### src/rtl/seq_auto_fsm.sv
// Keyed 16-digit code recognizer with a first-half checkpoint. Display and enables follow progress combinationally.
// Zero-latency outputs; there is no backpressure, and a load is taken on every edge where it is high.
module seq_auto_fsm #(
  parameter logic [63:0] SEQ = 64'hCA25_C7D2_2703_8440
) (
  input  logic        clk,
  input  logic        rst,
  input  logic        load,
  input  logic [3:0]  data,
  output logic [31:0] display,
  output logic [7:0]  displayEnable
);

  localparam logic [4:0] P_HALF = 5'd8;
  localparam logic [4:0] P_DONE = 5'd16;

  logic [3:0] w_dig [16];
  logic [4:0] r_p;
  logic [4:0] w_p_nxt;
  logic       w_half;
  logic [3:0] w_cnt;

  for (genvar i = 0; i < 16; i++) begin : g_dig
    assign w_dig[i] = SEQ[63-4*i -: 4];
  end

  always_ff @(posedge clk or negedge rst) begin
    if (!rst) begin
      r_p <= 5'd0;
    end else begin
      r_p <= w_p_nxt;
    end
  end

  // A mismatch restarts within the current half; a wrong digit may itself be that half's first digit.
  always_comb begin
    w_p_nxt = r_p;
    if (load && (r_p < P_DONE)) begin
      if (data == w_dig[r_p[3:0]]) begin
        w_p_nxt = r_p + 5'd1;
      end else if (r_p < P_HALF) begin
        w_p_nxt = (data == w_dig[0]) ? 5'd1 : 5'd0;
      end else begin
        w_p_nxt = (data == w_dig[8]) ? 5'd9 : 5'd8;
      end
    end
  end

  assign w_half = (r_p > P_HALF);
  assign w_cnt  = w_half ? 4'(r_p - P_HALF) : r_p[3:0];

  always_comb begin
    display       = 32'h0;
    displayEnable = 8'h0;
    for (int j = 0; j < 8; j++) begin
      if (4'(j) < w_cnt) begin
        display[31-4*j -: 4] = w_dig[{w_half, 3'(j)}];
        displayEnable[7-j]   = 1'b1;
      end
    end
  end

endmodule

### config.mk
export PLATFORM = asap7
export DESIGN_NAME = seq_auto_fsm
export DESIGN_NICKNAME = d
export VERILOG_FILES = /design/src/rtl/seq_auto_fsm.sv
export SDC_FILE = /design/constraint.sdc
export NUM_CORES = 1
export LEC_CHECK = 0
export ABC_AREA = 1
export BUFFER_PORTS_ARGS = -buffer_cell BUFx2_ASAP7_75t_R
export CORE_ASPECT_RATIO = 1.1
export CORE_MARGIN = 1.5
export CORE_UTILIZATION = 30
export CORNER = BC
export DETAILED_ROUTE_END_ITERATION = 8
export PLACE_DENSITY_LB_ADDON = 0.05
export REMOVE_ABC_BUFFERS = 1
export SYNTH_ARGS = -nofsm -noshare
export SYNTH_HDL_FRONTEND = slang
export SYNTH_SLANG_ARGS = --single-unit
### constraint.sdc
# times in ps, capacitances in fF
create_clock -name clk -period 350 [get_ports clk]
set_input_delay 70 -clock clk [delete_from_list [all_inputs] [get_ports clk]]
set_output_delay 70 -clock clk [all_outputs]
set_load 1 [all_outputs]
==> results of run 1 <==
-- placed cells by master, fill, tap and decap left out, types with 3 or more instances in the layout --
master       count
BUFx3            3
AOI21x1          6
NAND2x1         14
OAI21x1         16
DFFASRHQNx1      5
TIEHIx1          5
AO21x1           3
BUFx2           38
INVx1           19
NOR2x1          14
AND2x2          11
TIELOx1         12
-- path summary, 6_finish.rpt --
kind | startpoint | end | slack, ps | cells past startpoint
max | r_p[3] | display[26] | 46 | 8
min | rst | r_p[1] | 38 | 1
max reg2reg | r_p[0] | r_p[2] | 128 | 9
min reg2reg | r_p[4] | r_p[4] | 47 | 1
max in group asynchronous | rst | r_p[2] | 301 | 1
min in group clk | r_p[4] | r_p[4] | 47 | 1
-- final cells by class --
cell class                      instances  area share (%)
Inverter                               23            6.45
Multi-Input combinational cell         85            52.3
Sequential cell                         5            10.9
Timing Repair Buffer                   37            15.7
Clock buffer                            4            1.68
Tie cell                               17            4.27
Tap cell                               52            8.71
-- through the flow --
stage          power (mW)  setup WS, ps  hold slack (ps)  area [um^2]  instances
6_report           0.0510          46.0             38.4         17.4        223
5_1_grt            0.0537          38.3             36.3         17.4        223
4_1_cts            0.0511          46.0             38.4         17.4        223
3_5_place_dp       0.0276          74.5             46.9         17.1        219
3_3_place_gp       0.0276          77.6             47.2         17.1        219
2_1_floorplan      0.0245          66.9             43.3         12.9        130
-- logic make-up after synthesis --
| kind of cell | after synthesis | share of synthesized area [%] |
|---|---|---|
| DFF | 5 | 13.1 |
| AOI/OAI and AO/OA | 32 | 26.4 |
| xor gates and xnor gates | 1 | 1.11 |
| other | 2 | 0.604 |
| and+or+nand+nor | 52 | 35.3 |
| buffers and inverters | 48 | 23.5 |
-- metal layers --
metal  part of all wire, %  track usage (%)
M6                       0                0
M3                      53             8.89
M7                       0                0
M2                      34             8.03
M5                     5.5             1.48
M4                     7.7             1.39
-- worst reg2reg max path: cells and delay by family (launching register included) --
family	cells	stage delay, ps
flops	1	44
simple gates	3	59
buf+inv	2	39
compound gates	4	67
-- power by group --
group          internal (mW)  total [mW]  switching (mW)
Combinational        0.00254     0.00890         0.00634
Clock                 0.0150      0.0236         0.00862
Sequential            0.0185      0.0185               0
==> run summary, run 1 <==
Status: complete, no violations
Final core occ: 37.6%
Max rail drop VDD: 0.683 mV
WP data required: 280 ps
FP Rows: 26
First-pass GRT wire length: 530 um
Post-Synthesis Cells: 140
Slowest-stage cell, CP: DFFASRHQNx1
Gpl congestion: 0.503
Max_cap viols: 0
Worst min path class: primary input to async pin
GRT overflow: 0
# port buffers: 34
Antenna diode instance count: 0
Multi-input gate area: 9.10 um^2
Clock Sink Count: 5
Area fraction of the dominant cell type after synthesis: 13.1%
Synth cell count leaders: 21 x BUFx2, 19 x INVx1, 16 x OAI21x1
Number of vias per cell: 4.98
Yosys cell types: 32
Routed M2 length: 109 um
Slew margin rel.: 75.4%
Setup Crit Path Kind: flop to output port
TritonCTS Buffers: 3
#FFs+latches synth: 5
Largest net degree at the start of global routing: 13
CTS tree: built
Cell family with most CP delay: simple AND/OR/NAND/NOR gates
DP HPWL: 296 um
Top flop regs: r_p (5)
Ratio of cells with drive above 1 in the final layout: 40.4%
CP max stage delay: 73 ps
Clock-pin slew on the worst setup and hold paths: 9 ps
Die area: 99.0 um^2
Largest register FFs: 5
Die height: 10.3 um
# fillers: 264
Mapped Area: 14.5 um^2
Die X: 9.63 um
DR vias: 1111
Top-count cell post-synth: BUFx2
Mean post-synth cell area: 0.104 um^2
Power Density: 2930 nW/um^2
RSZ-0062 raised after global routing: false
Sequential cell area: 1.90 um^2
# hold bufs at CTS: 0
Crit path buf inv count: 2
M4 routed WL: 25 um
Routed length per instance: 1.46 um
Initial Utilization: 31.3%
Post-cts resize count: 0
Post-Route Skew: 1.08 ps
Worst EP arrival: 234 ps
Startpoint types: flop
H-tree levels: 1
CTS max path bufs: 2
DR pass1 iterations: 2
Initial DRC count: 10
Total Wirelength: 325 um
CORE AREA: 46.2 um^2
CP max FO: 9
Final ANT Viol Nets: 0
Root Driver: BUFx2
Later-pin clock latency in the skew report: 26 ps
Synth area leader: DFFASRHQNx1
Synth Flop Type: DFFASRHQNx1
Ys async rst share: 100%
Setup bufs post-CTS: 0
M3 routed WL: 171 um
Biggest register: r_p
Setup TNS: 0 ps
Final period util: 86.9%
Final #Nets: 179
Final setup fails: 0
Vias in the first global route: 1099
Sequential share of the synthesized area: 13.1%
Leakage power: 12.2 nW
Final Hold Fails: 0
Tmin final: 304 ps
Synthesis warning total: 1
Critical-path cell list: NOR2x2, AND3x4, INVx1, OA21x2, AND2x4, NAND2x2, AND2x2, BUFx2
Area Growth Syn to Fin: 20.1%
Synth area leaders: DFFASRHQNx1 13%, OAI21x1 13%, BUFx2 11%
Worst-margin pin slew: 78.6 ps
Num ports: 47
Gr usage total: 4.11%
Final Slew Violations: 0
Max frequency: 3290 MHz
DRC: 0
Setup crit end kind: output port
No activity file was read; power rests on OpenSTA's default activity.
==> run 2: changes to the inputs <==
Settings changed: CORE_UTILIZATION 30 to 50.
Clock period 350 ps to 330 ps, I/O delays scaled along.
==> run 2 against run 1 <==
Effect of this change:
- sequential power up 6%
- hold slack worse by 4.3 ps
- clock power grew 7%
- clock-buffer cell count is the same
- register-to-register slack worse by 20 ps
- worst setup slack improved by 3.9 ps
- highest routed layer unchanged
==> run summary, run 2 (synthesized netlist as in run 1, its figures left out) <==
Status: complete, no violations
FP Rows: 20 (-23%)
Number of vias per cell: 5.34 (+7.3%)
Ratio of cells with drive above 1 in the final layout: 40.7% (+0.35 points)
Biggest register: r_p
Vias in the first global route: 1044 (-5.0%)
Final #Nets: 180 (+0.56%)
First-pass GRT wire length: 507 um (-4.3%)
Die height: 8.65 um (-16%)
Setup bufs post-CTS: 0 (unchanged)
Max_cap viols: 0 (unchanged)
M3 routed WL: 129 um (-25%)
# fillers: 175 (-34%)
Clock-pin slew on the worst setup and hold paths: 9 ps (about the same)
Post-Layout Inst Area: 17.1 um^2 (-1.5%)
H-tree levels: 1 (unchanged)
Final Slew Violations: 0 (unchanged)
Die area: 70.3 um^2 (-29%)
Worst EP arrival: 214 ps (-20 ps)
Root Driver: BUFx2
Leakage power: 12.3 nW (+0.85%)
Most common library cell in the layout ignoring fill and taps: BUFx2
Gr usage total: 5.49% (+1.4 points)
Top flop regs: r_p (5)
CP max FO: 7 (-2)
DR pass1 iterations: 3 (+1)
# port buffers: 34 (unchanged)
Routed M2 length: 132 um (+21%)
Worst min path class: primary input to async pin
Reg2reg setup slack: 108 ps (-20 ps)
Final ANT Viol Nets: 0 (unchanged)
Max rail drop VDD: 1.89 mV (+180%)
Area Growth Syn to Fin: 18.3%
Setup Crit Path Kind: flop to output port
PnR worst setup slack: 49.8 ps (+3.85 ps)
Final Hold Fails: 0 (unchanged)
Critical-path cell list: INVx5, NOR2x2, AND3x4, INVx1, OA21x2, AND2x4, NAND2x2, AND2x2, BUFx2
M4 routed WL: 24 um (-4.0%)
CORE AREA: 27.4 um^2 (-41%)
Largest register FFs: 5 (unchanged)
DRC: 0 (unchanged)
CP max stage delay: 52 ps (-21 ps)
Worst-margin pin slew: 50.8 ps (-27.8 ps)
Multi-input gate area: 9.10 um^2 (unchanged)
Total Wirelength: 304 um (-6.5%)
Clock Sink Count: 5 (unchanged)
Setup crit end kind: output port
Slowest-stage cell, CP: DFFASRHQNx1
FF-to-FF path depth: 9 (unchanged)
WP data required: 264 ps (-16 ps)
Startpoint types: flop
Reg-to-reg critical path endpoint: r_p[4]
Antenna diode instance count: 0 (unchanged)
Initial DRC count: 9 (-1)
Routed length per instance: 1.43 um (-1.6%)
Initial Utilization: 52.9% (+22 points)
Final core occ: 62.6% (+25 points)
Die X: 8.13 um (-16%)
Final period util: 84.9%
DR vias: 1133 (+2.0%)
Post-Route Skew: 1.22 ps (+0.147 ps)
Power Density: 3160 nW/um^2 (+7.9%)
TritonCTS Buffers: 3 (unchanged)
Final setup fails: 0 (unchanged)
Max frequency: 3570 MHz
Later-pin clock latency in the skew report: 26 ps (about the same)
RSZ-0062 raised after global routing: false
Largest net degree at the start of global routing: 13 (unchanged)
Place WS: 79.0 ps (+4.49 ps)
Most frequent cells in the layout: 38 x BUFx2, 19 x INVx1, 16 x OAI21x1, 14 x NOR2x1, 14 x NAND2x1
Gpl congestion: 0.492 (-2.1%)
DP HPWL: 276 um (-6.7%)
WHS: 34.2 ps (-4.27 ps)
Sequential cell area: 1.90 um^2 (unchanged)
Area after DPL: 16.9 um^2 (-1.5%)
Slew margin rel.: 84.1% (+8.7 points)
# hold bufs at CTS: 0 (unchanged)
GRT overflow: 0 (unchanged)
CTS tree: built
RR Startpoint: r_p[2]
Post-cts resize count: 0 (unchanged)
Num ports: 47 (unchanged)
CTS max path bufs: 2 (unchanged)
Tmin final: 280 ps
Setup TNS: 0 ps (unchanged)
## run 2: cell types whose count changed in the layout (fill, tap and decap cells not counted), sizes merged
cell,change
BUF,+1
## run 2: worst max-delay path, delay by kind of cell, from the launching register on
family          cells  cell delay [ps]
compound gates      1               23
flops               1               52
buf+inv             3               34
simple gates        5               77
## run 2: worst max-delay path by stage
stage          startpoint           to  depth (start not counted)
2_1_floorplan      r_p[0]  display[24]                          7
4_1_cts            r_p[2]  display[24]                          9
3_5_place_dp       r_p[2]  display[24]                          9
5_1_grt            r_p[2]  display[24]                          9
3_3_place_gp       r_p[2]  display[26]                          9
6_report           r_p[2]  display[24]                          9
## run 2: power by group
part	switching [mW]	internal, mW	total, mW
clock	0.00931	0.0159	0.0252
combinational	0.00665	0.00270	0.00936
sequential	0	0.0197	0.0197
total	0.0160	0.0382	0.0542
## run 2: per-layer routing
metal,global-route usage [%],vias up,part of all wire [%]
M6,0,0,0
M7,0,-,0
M5,2.50,0,5.9
M1,-,459,-
M4,1.50,17,7.9
M2,13.3,584,43
M3,9.60,73,42
## run 2: layout make-up
type | instances | share of cell area [%]
inverters | 23 | 6.55
flip-flops and latches | 5 | 11.1
repair buffers | 38 | 16.5
tie cells | 17 | 4.34
well taps | 40 | 6.80
multi-input cells | 85 | 53.1
clock buffers | 4 | 1.70
## run 2: through the flow
step           instances  total power [mW]
6_report             212            0.0542
5_1_grt              212            0.0561
4_1_cts              212            0.0542
3_5_place_dp         208            0.0292
3_3_place_gp         208            0.0291
2_1_floorplan        130            0.0260
